Note: the PDK is modified. The flow below ran on IHP SG13G2 with a modified .lib file, in which the cells' delays, pin capacitances and power were randomly rescaled. The results are therefore not those of the original IHP SG13G2. The other PDK files (.lef, .gds, wire RC) are unchanged.

File: src/rtl/apb_timer_regs_pkg.sv
// Shared constants and address-decode helper for the APB timer register block.
// The optional TIER register is selected by the APB_TIMER_REGS_IRQ_EN macro.
package apb_timer_regs_pkg;

  localparam logic [3:0] OffTdr  = 4'h0;
  localparam logic [3:0] OffTcr  = 4'h4;
  localparam logic [3:0] OffTsr  = 4'h8;
  localparam logic [3:0] OffTier = 4'hC;

  localparam int unsigned TcrLoadBit = 7;
  localparam int unsigned TcrUdBit   = 5;
  localparam int unsigned TcrEnBit   = 4;
  localparam int unsigned TcrCksLsb  = 0;
  localparam logic [7:0]  TcrMask    = 8'hB3;

  localparam int unsigned TsrOvfBit    = 0;
  localparam int unsigned TsrUdfBit    = 1;
  localparam int unsigned TierOvfIeBit = 0;
  localparam int unsigned TierUdfIeBit = 1;

  // High for channels beyond nch, misaligned addresses and unmapped offsets.
  function automatic logic addr_err(input logic [7:0] paddr, input int unsigned nch,
                                    input logic irq_en);
    logic off_bad;
    case (paddr[3:0])
      OffTdr, OffTcr, OffTsr: off_bad = 1'b0;
      OffTier:                off_bad = ~irq_en;
      default:                off_bad = 1'b1;
    endcase
    return (32'(paddr[7:4]) >= nch) || (paddr[1:0] != 2'b00) || off_bad;
  endfunction

endpackage

File: src/rtl/apb_timer_regs_if.sv
// APB completer bus bundle for the timer register block.
interface apb_timer_regs_if;
  logic        psel;
  logic        penable;
  logic        pwrite;
  logic [7:0]  paddr;
  logic [31:0] pwdata;
  logic [31:0] prdata;
  logic        pready;
  logic        pslverr;

  modport master (
    output psel, penable, pwrite, paddr, pwdata,
    input  prdata, pready, pslverr
  );

  modport slave (
    input  psel, penable, pwrite, paddr, pwdata,
    output prdata, pready, pslverr
  );
endinterface

File: src/rtl/timer_chan_regs.sv
// Storage for one timer channel: TDR, TCR, TSR flags and (with APB_TIMER_REGS_IRQ_EN) TIER.
module timer_chan_regs
  import apb_timer_regs_pkg::*;
#(
    parameter int unsigned CW = 16
) (
    input  logic          pclk,
    input  logic          presetn,
    input  logic          wr_tdr,
    input  logic          wr_tcr,
    input  logic          wr_tsr,
`ifdef APB_TIMER_REGS_IRQ_EN
    input  logic          wr_tier,
    output logic [1:0]    tier,
`endif
    input  logic [CW-1:0] tdr_wdata,
    input  logic [7:0]    ctl_wdata,
    input  logic          ovf_trig,
    input  logic          udf_trig,
    output logic [CW-1:0] tdr,
    output logic [7:0]    tcr,
    output logic [1:0]    tsr,
    output logic [1:0]    clr_trig,
    output logic          irq
);

    logic [CW-1:0] tdr_q, tdr_d;
    logic [7:0]    tcr_q, tcr_d;
    logic          ovf_q, ovf_d, udf_q, udf_d;
    logic [1:0]    clr_q, clr_d;

    always_comb begin
        tdr_d = tdr_q;
        tcr_d = tcr_q;
        if (wr_tdr) tdr_d = tdr_wdata;
        if (wr_tcr) tcr_d = ctl_wdata & TcrMask;
        // A trigger in the same cycle as a clear keeps the flag set.
        ovf_d = ovf_trig | (ovf_q & ~(wr_tsr & ctl_wdata[TsrOvfBit]));
        udf_d = udf_trig | (udf_q & ~(wr_tsr & ctl_wdata[TsrUdfBit]));
        clr_d = {udf_trig, ovf_trig};
    end

    always_ff @(posedge pclk or negedge presetn) begin
        if (!presetn) begin
            tdr_q <= '0;
            tcr_q <= '0;
            ovf_q <= 1'b0;
            udf_q <= 1'b0;
            clr_q <= '0;
        end else begin
            tdr_q <= tdr_d;
            tcr_q <= tcr_d;
            ovf_q <= ovf_d;
            udf_q <= udf_d;
            clr_q <= clr_d;
        end
    end

    assign tdr      = tdr_q;
    assign tcr      = tcr_q;
    assign tsr      = {udf_q, ovf_q};
    assign clr_trig = clr_q;

`ifdef APB_TIMER_REGS_IRQ_EN
    logic [1:0] tier_q, tier_d;

    always_comb begin
        tier_d = tier_q;
        if (wr_tier) tier_d = ctl_wdata[1:0];
    end

    always_ff @(posedge pclk or negedge presetn) begin
        if (!presetn) tier_q <= '0;
        else          tier_q <= tier_d;
    end

    assign tier = tier_q;
    assign irq  = (ovf_q & tier_q[TierOvfIeBit]) | (udf_q & tier_q[TierUdfIeBit]);
`else
    assign irq = 1'b0;
`endif

endmodule

File: src/rtl/apb_timer_regs.sv
// APB register front-end for NCH timer channels: wait states, decode and read mux.
// Define APB_TIMER_REGS_IRQ_EN to add the per-channel TIER register and irq outputs.
module apb_timer_regs
  import apb_timer_regs_pkg::*;
#(
    parameter int unsigned NCH  = 4,
    parameter int unsigned CW   = 16,
    parameter int unsigned WAIT = 2
) (
    input  logic                pclk,
    input  logic                presetn,
    apb_timer_regs_if.slave     bus,
    input  logic [NCH-1:0]      ovf_trig,
    input  logic [NCH-1:0]      udf_trig,
    output logic [NCH*CW-1:0]   tdr,
    output logic [NCH-1:0]      load,
    output logic [NCH-1:0]      ud,
    output logic [NCH-1:0]      en,
    output logic [2*NCH-1:0]    cks,
    output logic [2*NCH-1:0]    clr_trig,
    output logic [NCH-1:0]      irq
);

`ifdef APB_TIMER_REGS_IRQ_EN
    localparam logic IrqEn = 1'b1;
`else
    localparam logic IrqEn = 1'b0;
`endif

    logic [3:0]  cnt_q, cnt_d;
    logic        access, ready, err, commit;
    logic [3:0]  ch, off;
    logic [31:0] rd_data;

    logic [CW-1:0] chan_tdr [NCH];
    logic [7:0]    chan_tcr [NCH];
    logic [1:0]    chan_tsr [NCH];
`ifdef APB_TIMER_REGS_IRQ_EN
    logic [1:0]    chan_tier [NCH];
`endif

    // Counter parks at WAIT+1 after the ready cycle so pready cannot repeat.
    always_comb begin
        cnt_d = cnt_q;
        if (!bus.psel || !bus.penable) cnt_d = '0;
        else if (cnt_q <= 4'(WAIT))    cnt_d = cnt_q + 4'd1;
    end

    always_ff @(posedge pclk or negedge presetn) begin
        if (!presetn) cnt_q <= '0;
        else          cnt_q <= cnt_d;
    end

    assign ch     = bus.paddr[7:4];
    assign off    = bus.paddr[3:0];
    assign access = presetn & bus.psel & bus.penable;
    assign ready  = access & (cnt_q == 4'(WAIT));
    assign err    = addr_err(bus.paddr, NCH, IrqEn);
    assign commit = ready & bus.pwrite & ~err;

    for (genvar n = 0; n < NCH; n++) begin : g_chan
        logic sel;
        assign sel = commit & (ch == 4'(n));

        timer_chan_regs #(
            .CW(CW)
        ) u_chan (
            .pclk      (pclk),
            .presetn   (presetn),
            .wr_tdr    (sel & (off == OffTdr)),
            .wr_tcr    (sel & (off == OffTcr)),
            .wr_tsr    (sel & (off == OffTsr)),
`ifdef APB_TIMER_REGS_IRQ_EN
            .wr_tier   (sel & (off == OffTier)),
            .tier      (chan_tier[n]),
`endif
            .tdr_wdata (bus.pwdata[CW-1:0]),
            .ctl_wdata (bus.pwdata[7:0]),
            .ovf_trig  (ovf_trig[n]),
            .udf_trig  (udf_trig[n]),
            .tdr       (chan_tdr[n]),
            .tcr       (chan_tcr[n]),
            .tsr       (chan_tsr[n]),
            .clr_trig  (clr_trig[2*n +: 2]),
            .irq       (irq[n])
        );

        assign tdr[n*CW +: CW] = chan_tdr[n];
        assign load[n]         = chan_tcr[n][TcrLoadBit];
        assign ud[n]           = chan_tcr[n][TcrUdBit];
        assign en[n]           = chan_tcr[n][TcrEnBit];
        assign cks[2*n +: 2]   = chan_tcr[n][TcrCksLsb +: 2];
    end

    always_comb begin
        rd_data = '0;
        for (int n = 0; n < NCH; n++) begin
            if (ch == 4'(n)) begin
                case (off)
                    OffTdr:  rd_data = 32'(chan_tdr[n]);
                    OffTcr:  rd_data = 32'(chan_tcr[n]);
                    OffTsr:  rd_data = 32'(chan_tsr[n]);
`ifdef APB_TIMER_REGS_IRQ_EN
                    OffTier: rd_data = 32'(chan_tier[n]);
`endif
                    default: rd_data = '0;
                endcase
            end
        end
    end

    assign bus.pready  = ready;
    assign bus.pslverr = ready & err;
    assign bus.prdata  = (ready & ~bus.pwrite & ~err) ? rd_data : '0;

endmodule

File: src/flat_wrapper.sv
// flat-port wrapper written by rule: the top's interface ports become plain ports
module apb_timer_regs_flat import apb_timer_regs_pkg::*;
#(
    parameter int unsigned NCH  = 4,
    parameter int unsigned CW   = 16,
    parameter int unsigned WAIT = 2
)
  (pclk, presetn, ovf_trig, udf_trig, tdr, load, ud, en, cks, clr_trig, irq, bus_psel, bus_penable, bus_pwrite, bus_paddr, bus_pwdata, bus_prdata, bus_pready, bus_pslverr);
  apb_timer_regs_if bus_i ();
  input  logic pclk;
  input  logic presetn;
  input  logic [NCH-1:0] ovf_trig;
  input  logic [NCH-1:0] udf_trig;
  output logic [NCH*CW-1:0] tdr;
  output logic [NCH-1:0] load;
  output logic [NCH-1:0] ud;
  output logic [NCH-1:0] en;
  output logic [2*NCH-1:0] cks;
  output logic [2*NCH-1:0] clr_trig;
  output logic [NCH-1:0] irq;
  input wire logic [$bits(bus_i.psel)-1:0] bus_psel;
  input wire logic [$bits(bus_i.penable)-1:0] bus_penable;
  input wire logic [$bits(bus_i.pwrite)-1:0] bus_pwrite;
  input wire logic [$bits(bus_i.paddr)-1:0] bus_paddr;
  input wire logic [$bits(bus_i.pwdata)-1:0] bus_pwdata;
  output wire logic [$bits(bus_i.prdata)-1:0] bus_prdata;
  output wire logic [$bits(bus_i.pready)-1:0] bus_pready;
  output wire logic [$bits(bus_i.pslverr)-1:0] bus_pslverr;
  assign bus_i.psel = bus_psel;
  assign bus_i.penable = bus_penable;
  assign bus_i.pwrite = bus_pwrite;
  assign bus_i.paddr = bus_paddr;
  assign bus_i.pwdata = bus_pwdata;
  assign bus_prdata = bus_i.prdata;
  assign bus_pready = bus_i.pready;
  assign bus_pslverr = bus_i.pslverr;
  apb_timer_regs #(.NCH(NCH), .CW(CW), .WAIT(WAIT)) u_core (.pclk(pclk), .presetn(presetn), .bus(bus_i), .ovf_trig(ovf_trig), .udf_trig(udf_trig), .tdr(tdr), .load(load), .ud(ud), .en(en), .cks(cks), .clr_trig(clr_trig), .irq(irq));
endmodule
File: config.mk
export PLATFORM = ihp-sg13g2
export DESIGN_NAME = apb_timer_regs_flat
export DESIGN_NICKNAME = d
export VERILOG_FILES = /design/src/rtl/apb_timer_regs_pkg.sv /design/src/rtl/apb_timer_regs_if.sv /design/src/rtl/timer_chan_regs.sv /design/src/rtl/apb_timer_regs.sv /design/src/flat_wrapper.sv
export SDC_FILE = /design/constraint.sdc
export NUM_CORES = 1
export LEC_CHECK = 0
export BUFFER_PORTS_ARGS = -buffer_cell sg13g2_buf_2
export CAP_MARGIN = 20
export CELL_PAD_IN_SITES_DETAIL_PLACEMENT = 1
export CELL_PAD_IN_SITES_GLOBAL_PLACEMENT = 1
export CORE_MARGIN = 30
export CORE_UTILIZATION = 38
export DETAILED_ROUTE_END_ITERATION = 8
export LIB_FILES = /design/modified/sg13g2_stdcell_typ_1p20V_25C.lib
export PLACE_DENSITY_LB_ADDON = 0.25
export RECOVER_POWER = 25
export SLEW_MARGIN = 20
export SYNTH_ARGS = -nofsm -noshare
export SYNTH_HDL_FRONTEND = slang
export SYNTH_SLANG_ARGS = --single-unit
File: constraint.sdc
create_clock -name pclk -period 1.2 [get_ports pclk]
set_input_delay 0.24 -clock pclk [delete_from_list [all_inputs] [get_ports pclk]]
set_output_delay 0.24 -clock pclk [all_outputs]
set_load 0.005 [all_outputs]
File: ihp-sg13g2_excerpts/config.mk
# From ihp-sg13g2/config.mk (excerpt)
# A value set with ?= is a default, which the design's own settings replace.
export DONT_USE_CELLS += \
sg13g2_lgcp_1 \
sg13g2_sighold \
sg13g2_slgcp_1 \
sg13g2_dfrbp_2
export IO_PLACER_V ?= Metal2
export IO_PLACER_H ?= Metal3
export CORE_MARGIN ?= 17.5
export PLACE_DENSITY ?= 0.65
export MIN_ROUTING_LAYER    ?= Metal2
export MAX_ROUTING_LAYER    ?= Metal5
File: ihp-sg13g2_excerpts/tech.lef
# From ihp-sg13g2/lef/sg13g2_tech.lef (excerpt)
LAYER Metal1
  TYPE ROUTING ;
  DIRECTION HORIZONTAL ;
  PITCH 0.42 ;
  WIDTH 0.16 ;
END Metal1
LAYER Metal2
  TYPE ROUTING ;
  DIRECTION VERTICAL ;
  PITCH 0.48 ;
  WIDTH 0.20 ;
END Metal2
LAYER Metal3
  TYPE ROUTING ;
  DIRECTION HORIZONTAL ;
  PITCH 0.42 ;
  WIDTH 0.20 ;
END Metal3
LAYER Metal4
  TYPE ROUTING ;
  DIRECTION VERTICAL ;
  PITCH 0.48 ;
  WIDTH 0.20 ;
END Metal4
LAYER Metal5
  TYPE ROUTING ;
  DIRECTION HORIZONTAL ;
  PITCH 0.42 ;
  WIDTH 0.20 ;
END Metal5
# From ihp-sg13g2/lef/sg13g2_stdcell.lef (excerpt)
SITE CoreSite
  CLASS CORE ;
  SIZE 0.48 BY 3.78 ;
END CoreSite
File: ihp-sg13g2_excerpts/setRC.tcl
# From ihp-sg13g2/setRC.tcl (excerpt)
# kohm/um and pF/um, for estimates until the routed wires are extracted.
set_layer_rc -layer Metal2 -resistance 2.53519E-03 -capacitance 1.69121E-04
set_layer_rc -layer Metal3 -resistance 1.54329E-03 -capacitance 1.82832E-04
set_layer_rc -layer Metal4 -resistance 6.31424E-04 -capacitance 1.66454E-04
set_layer_rc -layer Metal5 -resistance 6.84051E-04 -capacitance 8.57431E-05
set_wire_rc -signal -resistance 2.07259E-03 -capacitance 1.73072E-04
set_wire_rc -clock -resistance 2.48603E-03 -capacitance 1.44812E-04
File: ihp-sg13g2_excerpts/modified/cells.lib
/* modified .lib (not the original values) */
/* An excerpt, not the whole library; the values are the modified ones that the flow read. It holds,
   for a selection of cell families, the type with the most instances after synthesis. It also
   covers part of the worst setup path after synthesis. Delay tables are given for some arcs of that
   path, cut to the rows and columns near its slews and loads. Where several tables fit an arc's
   edges, the slowest sets its delay; tables that set no delay on this path are left out. The other
   tables are samples, cut to their first index points. Other cells, attributes and tables are
   omitted. */
/* /design/modified/sg13g2_stdcell_typ_1p20V_25C.lib (modified) */
library (sg13g2_stdcell_typ_1p20V_25C) {
  delay_model : table_lookup;
  capacitive_load_unit (1,pf);
  leakage_power_unit : "1pW";
  time_unit : "1ns";
  voltage_unit : "1V";
  input_threshold_pct_fall : 50;
  input_threshold_pct_rise : 50;
  nom_voltage : 1.2;
  output_threshold_pct_fall : 50;
  output_threshold_pct_rise : 50;
  slew_lower_threshold_pct_fall : 20;
  slew_lower_threshold_pct_rise : 20;
  slew_upper_threshold_pct_fall : 80;
  slew_upper_threshold_pct_rise : 80;
  power_lut_template (POWER_7x7ds1) {
    variable_1 : input_transition_time;
    variable_2 : total_output_net_capacitance;
  }
  lu_table_template (TIMING_DELAY_7x7ds1) {
    variable_1 : input_net_transition;
    variable_2 : total_output_net_capacitance;
  }
  power_lut_template (passive_POWER_7x1ds1) {
    variable_1 : input_transition_time;
  }
  cell (sg13g2_a21o_1) {
    area : 12.7008;
    cell_leakage_power : 246.942;
    pin (X) {
      direction : "output";
      function : "((A1*A2)+B1)";
    }
    pin (A1) {
      direction : "input";
      capacitance : 0.00301651;
    }
    pin (A2) {
      direction : "input";
      capacitance : 0.00311615;
    }
    pin (B1) {
      direction : "input";
      capacitance : 0.00292111;
    }
  }
  cell (sg13g2_a21oi_1) {
    area : 9.072;
    pin (Y) {
      direction : "output";
      function : "!((A1*A2)+B1)";
      timing () {
        related_pin : "A2";
        timing_sense : negative_unate;
        timing_type : combinational;
        cell_rise (TIMING_DELAY_7x7ds1) {
          index_1 ("0.0186, 0.0966, 0.174");
          index_2 ("0.001, 0.0234");
          values ( \
            "0.0521982, 0.177128", \
            "0.0789683, 0.208655", \
            "0.0951292, 0.235102" \
          );
        }
      }
    }
    pin (A1) {
      direction : "input";
      capacitance : 0.00334545;
    }
    pin (A2) {
      direction : "input";
      capacitance : 0.00338493;
    }
    pin (B1) {
      direction : "input";
      capacitance : 0.0031949;
    }
  }
  cell (sg13g2_and2_1) {
    area : 9.072;
    cell_leakage_power : 141.738;
    pin (X) {
      direction : "output";
      function : "(A*B)";
      timing () {
        related_pin : "A";
        timing_sense : positive_unate;
        timing_type : combinational;
        cell_rise (TIMING_DELAY_7x7ds1) {
          index_1 ("0.0186, 0.0966, 0.174");
          index_2 ("0.001, 0.0234, 0.039");
          values ( \
            "0.0490601, 0.0999607, 0.132301", \
            "0.0728805, 0.124501, 0.156785", \
            "0.0885121, 0.140744, 0.173196" \
          );
        }
      }
    }
    pin (A) {
      direction : "input";
      capacitance : 0.00300022;
    }
    pin (B) {
      direction : "input";
      capacitance : 0.00299262;
    }
  }
  cell (sg13g2_buf_1) {
    area : 7.2576;
    cell_leakage_power : 142.309;
    pin (X) {
      direction : "output";
      function : "A";
      internal_power () {
        related_pin : "A";
        rise_power (POWER_7x7ds1) {
          index_1 ("0.0186, 0.0966, 0.174");
          index_2 ("0.001, 0.0234, 0.039");
          values ( \
            "0.00291435, 0.00312345, 0.00311808", \
            "0.00277596, 0.00294735, 0.00298651", \
            "0.00279533, 0.00292106, 0.00292546" \
          );
        }
      }
    }
    pin (A) {
      direction : "input";
      capacitance : 0.00215022;
    }
  }
  cell (sg13g2_buf_2) {
    area : 9.072;
    pin (X) {
      direction : "output";
      function : "A";
      timing () {
        related_pin : "A";
        timing_sense : positive_unate;
        timing_type : combinational;
        cell_rise (TIMING_DELAY_7x7ds1) {
          index_1 ("0.0186, 0.0966");
          index_2 ("0.001, 0.0468, 0.078, 0.1296");
          values ( \
            "0.0487794, 0.109796, 0.147871, 0.210469", \
            "0.0813523, 0.143309, 0.181343, 0.243897" \
          );
        }
      }
    }
    pin (A) {
      direction : "input";
      capacitance : 0.0024883;
    }
  }
  cell (sg13g2_dfrbpq_1) {
    area : 48.9888;
    cell_leakage_power : 479.885;
    pin (Q) {
      direction : "output";
      function : "IQ";
      timing () {
        related_pin : "CLK";
        timing_sense : non_unate;
        timing_type : rising_edge;
        cell_rise (TIMING_DELAY_7x7ds1) {
          index_1 ("0.0186, 0.0966, 0.174");
          index_2 ("0.001, 0.0234, 0.039");
          values ( \
            "0.15006, 0.212694, 0.254277", \
            "0.186128, 0.249314, 0.291009", \
            "0.21077, 0.27384, 0.315524" \
          );
        }
      }
    }
    pin (CLK) {
      direction : "input";
      capacitance : 0.00365598;
      internal_power () {
        rise_power (passive_POWER_7x1ds1) {
          index_1 ("0.0186, 0.0966");
          values ( \
            "0.0106049, 0.0102341" \
          );
        }
      }
    }
    pin (D) {
      direction : "input";
      capacitance : 0.0018739;
    }
    pin (RESET_B) {
      direction : "input";
      capacitance : 0.00671439;
    }
    ff (IQ,IQN) {
      clear : "RESET_B'";
      clocked_on : "CLK";
      next_state : "D";
    }
  }
  cell (sg13g2_inv_1) {
    area : 5.4432;
    cell_leakage_power : 47.8824;
    pin (Y) {
      direction : "output";
      function : "!(A)";
      timing () {
        related_pin : "A";
        timing_sense : negative_unate;
        timing_type : combinational;
        cell_rise (TIMING_DELAY_7x7ds1) {
          index_1 ("0.0186, 0.0966, 0.174");
          index_2 ("0.001, 0.0234, 0.039");
          values ( \
            "0.0228268, 0.0942356, 0.142232", \
            "0.0442151, 0.141391, 0.1913", \
            "0.0548998, 0.178743, 0.234473" \
          );
        }
      }
    }
    pin (A) {
      direction : "input";
      capacitance : 0.00381371;
    }
  }
  cell (sg13g2_mux2_1) {
    area : 18.144;
    cell_leakage_power : 187.218;
    pin (X) {
      direction : "output";
      function : "(!S*A0)+(S*A1)";
      internal_power () {
        related_pin : "S";
        rise_power (POWER_7x7ds1) {
          index_1 ("0.0186, 0.0966");
          index_2 ("0.001, 0.0234");
          values ( \
            "0.00726142, 0.0075659", \
            "0.00718834, 0.00747738" \
          );
        }
      }
    }
    pin (A0) {
      direction : "input";
      capacitance : 0.00305861;
    }
    pin (A1) {
      direction : "input";
      capacitance : 0.00317307;
    }
    pin (S) {
      direction : "input";
      capacitance : 0.00555534;
    }
  }
  cell (sg13g2_mux4_1) {
    area : 38.1024;
    pin (X) {
      direction : "output";
      function : "(A0*(!S0*!S1))+(A1*(S0*!S1))+(A2*(!S0*S1))+(A3*(S0*S1))";
      timing () {
        related_pin : "S0";
        timing_sense : negative_unate;
        timing_type : combinational;
        when : "(A2 * !A3 * S1)";
        cell_fall (TIMING_DELAY_7x7ds1) {
          index_1 ("0.0186, 0.0966, 0.174");
          index_2 ("0.001, 0.0234");
          values ( \
            "0.218215, 0.308872", \
            "0.262559, 0.353059", \
            "0.290847, 0.381248" \
          );
        }
      }
    }
    pin (A0) {
      direction : "input";
      capacitance : 0.00306064;
    }
    pin (A1) {
      direction : "input";
      capacitance : 0.00303571;
    }
    pin (A2) {
      direction : "input";
      capacitance : 0.00305916;
    }
    pin (A3) {
      direction : "input";
      capacitance : 0.00312709;
    }
    pin (S0) {
      direction : "input";
      capacitance : 0.00907366;
    }
    pin (S1) {
      direction : "input";
      capacitance : 0.00551985;
    }
  }
  cell (sg13g2_nand2_1) {
    area : 7.2576;
    cell_leakage_power : 130.805;
    pin (Y) {
      direction : "output";
      function : "!(A*B)";
      timing () {
        related_pin : "A";
        timing_sense : negative_unate;
        timing_type : combinational;
        cell_rise (TIMING_DELAY_7x7ds1) {
          index_1 ("0.0186, 0.0966");
          index_2 ("0.001, 0.0234");
          values ( \
            "0.0256713, 0.0981521", \
            "0.0493873, 0.14635" \
          );
        }
      }
    }
    pin (A) {
      direction : "input";
      capacitance : 0.00268391;
    }
    pin (B) {
      direction : "input";
      capacitance : 0.00276965;
    }
  }
  cell (sg13g2_nor2_1) {
    area : 7.2576;
    pin (Y) {
      direction : "output";
      function : "!(A+B)";
      timing () {
        related_pin : "B";
        timing_sense : negative_unate;
        timing_type : combinational;
        cell_fall (TIMING_DELAY_7x7ds1) {
          index_1 ("0.0186, 0.0966");
          index_2 ("0.001, 0.0234");
          values ( \
            "0.0206224, 0.0693162", \
            "0.0406047, 0.112594" \
          );
        }
      }
    }
    pin (A) {
      direction : "input";
      capacitance : 0.00285824;
    }
    pin (B) {
      direction : "input";
      capacitance : 0.00274392;
    }
  }
  cell (sg13g2_nor2b_1) {
    area : 9.072;
    cell_leakage_power : 207.11;
    pin (Y) {
      direction : "output";
      function : "!(A+!B_N)";
    }
    pin (A) {
      direction : "input";
      capacitance : 0.00274807;
    }
    pin (B_N) {
      direction : "input";
      capacitance : 0.00212997;
    }
  }
  cell (sg13g2_o21ai_1) {
    area : 9.072;
    cell_leakage_power : 130.439;
    pin (Y) {
      direction : "output";
      function : "!((A1+A2)*B1)";
      timing () {
        related_pin : "A1";
        timing_sense : negative_unate;
        timing_type : combinational;
        cell_rise (TIMING_DELAY_7x7ds1) {
          index_1 ("0.0186, 0.0966, 0.174");
          index_2 ("0.001, 0.0234");
          values ( \
            "0.0568153, 0.190083", \
            "0.0810461, 0.217627", \
            "0.0968014, 0.2412" \
          );
        }
      }
    }
    pin (A1) {
      direction : "input";
      capacitance : 0.003911;
    }
    pin (A2) {
      direction : "input";
      capacitance : 0.0038751;
    }
    pin (B1) {
      direction : "input";
      capacitance : 0.00372317;
    }
  }
  cell (sg13g2_or4_1) {
    area : 14.5152;
    cell_leakage_power : 141.484;
    pin (X) {
      direction : "output";
      function : "(A+B+C+D)";
      timing () {
        related_pin : "A";
        timing_sense : positive_unate;
        timing_type : combinational;
        cell_rise (TIMING_DELAY_7x7ds1) {
          index_1 ("0.0186, 0.0966, 0.174");
          index_2 ("0.001, 0.0234, 0.039");
          values ( \
            "0.0425565, 0.0864303, 0.114267", \
            "0.0696969, 0.113474, 0.14132", \
            "0.0884514, 0.133007, 0.160751" \
          );
        }
      }
    }
    pin (A) {
      direction : "input";
      capacitance : 0.00284664;
    }
    pin (B) {
      direction : "input";
      capacitance : 0.00274687;
    }
    pin (C) {
      direction : "input";
      capacitance : 0.00271083;
    }
    pin (D) {
      direction : "input";
      capacitance : 0.00262052;
    }
  }
  cell (sg13g2_tielo) {
    area : 7.2576;
    cell_leakage_power : 79.2518;
    pin (L_LO) {
      direction : "output";
      function : "0";
    }
  }
}
(results with the modified .lib)
**Cells and area after synthesis, for the excerpt's cell types**

Cells by type:

| cell type | number | total area (sq um) |
|---|---|---|
| dfrbpq_1 | 104 | 5094.8 |
| mux2_1 | 104 | 1887.0 |
| buf_1 | 31 | 225.0 |
| and2_1 | 17 | 154.2 |
| or4_1 | 15 | 217.7 |
| mux4_1 | 13 | 495.3 |
| nor2b_1 | 10 | 90.7 |
| a21o_1 | 8 | 101.6 |
| buf_2 | 7 | 63.5 |
| a21oi_1 | 6 | 54.4 |
| nor2_1 | 6 | 43.5 |
| nand2_1 | 5 | 36.3 |
| inv_1 | 3 | 16.3 |
| o21ai_1 | 1 | 9.1 |
| tielo | 1 | 7.3 |
| types not in the excerpt (16) | 46 | 685.6 |
| all cells | 377 | 9182.5 |

**Slew, load and delay along the worst setup path after synthesis**

OpenSTA, ideal clock, no wires.

- Path kind: input-to-output
- Input arrival: 0.2400 ns

Arcs:

| cell type | timing arc | edges | input slew (ns) | fanout | load (pF) | arc delay (ns) | arrival at the output (ns) |
|---|---|---|---|---|---|---|---|
| buf_2 | A to X | rise to rise | 0.0000 | 9 | 0.0404 | 0.0933 | 0.3333 |
| buf_2 | A to X | rise to rise | 0.0795 | 10 | 0.0442 | 0.1325 | 0.4658 |
| buf_2 | A to X | rise to rise | 0.0866 | 10 | 0.0482 | 0.1407 | 0.6065 |
| mux4_1 | S0 to X | rise to fall | 0.0933 | 1 | 0.0033 | 0.2701 | 0.8766 |
| a21oi_1 | A2 to Y | fall to rise | 0.0444 | 1 | 0.0028 | 0.0713 | 0.9480 |
| nor2_1 | B to Y | rise to fall | 0.0540 | 1 | 0.0050 | 0.0403 | 0.9882 |

- Data arrival time: 0.9882 ns
- Data required time: 0.9600 ns
- Setup slack: -0.0282 ns

(results with the modified .lib)
==> results.sh <==
export IMPL_outcome="finished, violations left"
export IMPL_violations="max-fanout violations, negative setup slack"
export IMPL_wire_per_inst_um=39.89
export IMPL_tightest_slew_ps=250.2
export IMPL_die_h_um=215.5
export IMPL_max_freq_mhz=695.9
export IMPL_grt_max_degree=17
export IMPL_wl_metal4_um=371
export IMPL_cts_root_buf="buf_8"
export IMPL_cts_hold_buf=0
export IMPL_grt_usage_pct=7.051
export IMPL_cts_buffer_depth=2
export IMPL_rows=41
export IMPL_seq_area_frac_synth_pct=55.48
export IMPL_place_congestion=0.5802
export IMPL_ff2ff_path_depth=7
export IMPL_p_seq_share_pct=64.5
export IMPL_wl_metal3_um=11260
export IMPL_initial_core_util_pct=38.22
export IMPL_tap_cells=0
export IMPL_path_max_fanout=8
export IMPL_ys_warn_count=1
export IMPL_most_common_layout_cells="141 x buf_2, 104 x mux2_1, 104 x dfrbpq_1"
export IMPL_path_delay_family="simple AND/OR/NAND/NOR gates"
export IMPL_period_share_pct=119.7
export IMPL_setup_viol=44
export IMPL_r2r_end="u_core.g_chan[2].u_chan.tcr[4]"
export IMPL_drtIter0Drc=164
export IMPL_synth_top_area_share_pct=55.48
export IMPL_crit_end="bus_prdata[12]"
export IMPL_clockPowerShare_pct=31.3
export IMPL_dpl_worst_slack_ps=-240.8
export IMPL_fin_nets=669
export IMPL_p_leak_uw=1.032
export IMPL_syn_inst=377
export IMPL_worst_path_stages=7
export IMPL_critical_path_class="flip-flop to output port"
export IMPL_layout_commonest_cell="buf_2"
export IMPL_rrSetupSlack_ps=-40
export IMPL_sw_frac_of_total_pct=19.28
export IMPL_period_minus_slack_ps=1437
export IMPL_clk_pin_slew_ps=30
export IMPL_die_x_um=215.5
export IMPL_synth_area_mm2=0.009183
export IMPL_yosysUniqueCellTypes=31
export IMPL_dr_pass1_iters=4
export IMPL_net_switching_power_uw=1339
export IMPL_vias=3750
export IMPL_power_internal_uw=5603
export IMPL_synthTopCellsByArea="dfrbpq_1 55%, mux2_1 21%, mux4_1 5.4%"
export IMPL_drive_gt1_share_pct=32.15
export IMPL_crit_path_end_kind="output port"
export IMPL_area_delta_synth_final_pct=30.73
export IMPL_drt_metal2_wl_um=13180
export IMPL_min_delay_path_class="primary input to flip-flop"
export IMPL_post_dp_hpwl_um=20390
export IMPL_grt_pass1_wl_um=35180
export IMPL_cp_required_ps=960
export IMPL_r2r_start="u_core.cnt_q[0]"
export IMPL_drcViolationCount=0
export IMPL_antenna_found_initial=0
export IMPL_cp_slowest_cell="dfrbpq_1"
export IMPL_cts_tree="done"
export IMPL_max_stage_delay_ps=160
export IMPL_cp_arrival_ps=1200
export IMPL_coreArea_mm2=0.02403
export IMPL_die_area_mm2=0.04642
export IMPL_startpoint_type="flip-flop"
export IMPL_antenna_left=0
export IMPL_cap_violations=0
export IMPL_fin_ws_ps=-237.0
export IMPL_drv_slew=0
export IMPL_maxSlewHeadroom_pct=90.02
export IMPL_postSynthAreaPerCell_um2=24.36
export IMPL_finalSetupTns_ps=-3720
export IMPL_vias_per_cell=6.029
export IMPL_crit_start="u_core.cnt_q[0]"
export IMPL_crit_chain="nand3b_1 > or4_1 > nor4_2 > buf_2 > buf_8 > and2_1 > buf_2"
export IMPL_wl_um=24810
export IMPL_powerDensity_mw_per_mm2=578.3
export IMPL_path_buf_inv=3
export IMPL_cts_buffers=17
export IMPL_pwr_share_comb_pct=4.2
export IMPL_ir_drop_mv=12.39
export IMPL_clock_sinks=104
export IMPL_clkLatencyLatePin_ps=250
export IMPL_ioPinCount=183
export IMPL_grt_pass1_vias=4203
export IMPL_ys_ff_latch=104
export IMPL_overflow=0
export IMPL_skew_ps=1.771
export IMPL_final_util_pct=49.96
export IMPL_yosysTopAreaCell="dfrbpq_1"
export IMPL_rsz0062_at_grt="yes"
export IMPL_diodes=0
export IMPL_critPathMostFrequentCell="buf_2"
export IMPL_hold_viol=0
export IMPL_htreeDepth=4
export IMPL_portBuffers=146
export IMPL_fanout_violations=1
[layout make-up]
type / count / area (um^2)
Fill cell: 1511 / 12020
Sequential cell: 104 / 5095
Multi-Input combinational cell: 220 / 3573
Timing Repair Buffer: 250 / 2382
Clock buffer: 17 / 749.3
Tie cell: 20 / 145.2
Clock inverter: 8 / 43.55
Inverter: 3 / 16.33
[worst min path at each step]
stage | start | end | depth (start not counted)
2_1_floorplan | u_core.cnt_q[3] | u_core.cnt_q[3] | 1
3_3_place_gp | u_core.cnt_q[3] | u_core.cnt_q[3] | 1
3_5_place_dp | u_core.cnt_q[2] | u_core.cnt_q[2] | 1
4_1_cts | udf_trig[1] | u_core.g_chan[1].u_chan.clr_trig[1] | 1
5_1_grt | udf_trig[3] | u_core.g_chan[3].u_chan.clr_trig[1] | 1
6_report | udf_trig[1] | u_core.g_chan[1].u_chan.clr_trig[1] | 1
[per-stage QoR]
step | area (um^2) | instances | hold WS (ps) | total power (uW)
floorplan | 9326 | 396 | 239.3 | 4657
global placement | 11040 | 589 | 248.2 | 4792
detailed placement | 11040 | 589 | 255.6 | 4801
CTS | 12010 | 622 | 62.88 | 6989
global route | 12000 | 622 | 59.58 | 7146
finish | 12000 | 622 | 78.74 | 6943
[flip-flops by register name, indices dropped and copies added, names as in the netlist]
register and cells:
u_core.g_chan.u_chan.tcr 20, u_core.g_chan.u_chan.clr_trig 8, u_core.cnt_q 4, u_core.g_chan.u_chan.ovf_q 4, u_core.g_chan.u_chan.tdr 64, u_core.g_chan.u_chan.udf_q 4
[worst register-to-register path: stages (launching register included)]
cell	delay (ps)
dfrbpq_1	160
nand3b_1	160
buf_1	120
buf_8	80
or4_1	160
nor3_2	130
buf_2	120
mux2_1	180
[timing repair]
action	in CTS	in global routing
setup endpoints to repair	76	110
resized for setup	21	3
setup buffers	63	4
pin swaps	9	5
hold endpoints to repair	0	0
[Yosys cell counts, drive strengths merged]
master  count
nor3        9
buf        49
inv         3
or2         2
a21oi       6
and2       17
nor2b      12
nor4        2
mux2      104
and3        1
a21o        8
nand4       2
a221oi      4
or4        15
dfrbpq    104
mux4       13
o21ai       1
nand2       5
or3         2
nand3       1
nand3b      2
a22oi       6
nor2        8
tielo       1
[cells by family after synthesis]
| group | count (synthesis) | synth area share [%] |
|---|---|---|
| muxes | 117 | 25.94 |
| DFF | 104 | 55.48 |
| buffers and inverters | 52 | 6.185 |
| and+or+nand+nor | 78 | 9.168 |
| AOI/OAI and AO/OA | 25 | 3.139 |
| other | 1 | 0.07904 |
[power groups by stage]
| stage | logic [uW] | registers (uW) | clock network [uW] |
|---|---|---|---|
| 2_1_floorplan | 139 | 4520 | 0 |
| 3_3_place_gp | 279 | 4510 | 0 |
| 3_5_place_dp | 287 | 4510 | 0 |
| 4_1_cts | 292 | 4480 | 2220 |
| 5_1_grt | 324 | 4480 | 2350 |
| 6_report | 294 | 4480 | 2170 |
[metal layers]
layer / vias up / share of wire [%] / track usage (%)
Metal5: - / 0 / 0
Metal4: 0 / 1.5 / 0.06716
Metal2: 1798 / 53 / 17.24
Metal1: 1906 / - / -
Metal3: 46 / 45 / 11.51
Note: power is estimated with default switching activity, not from simulation.
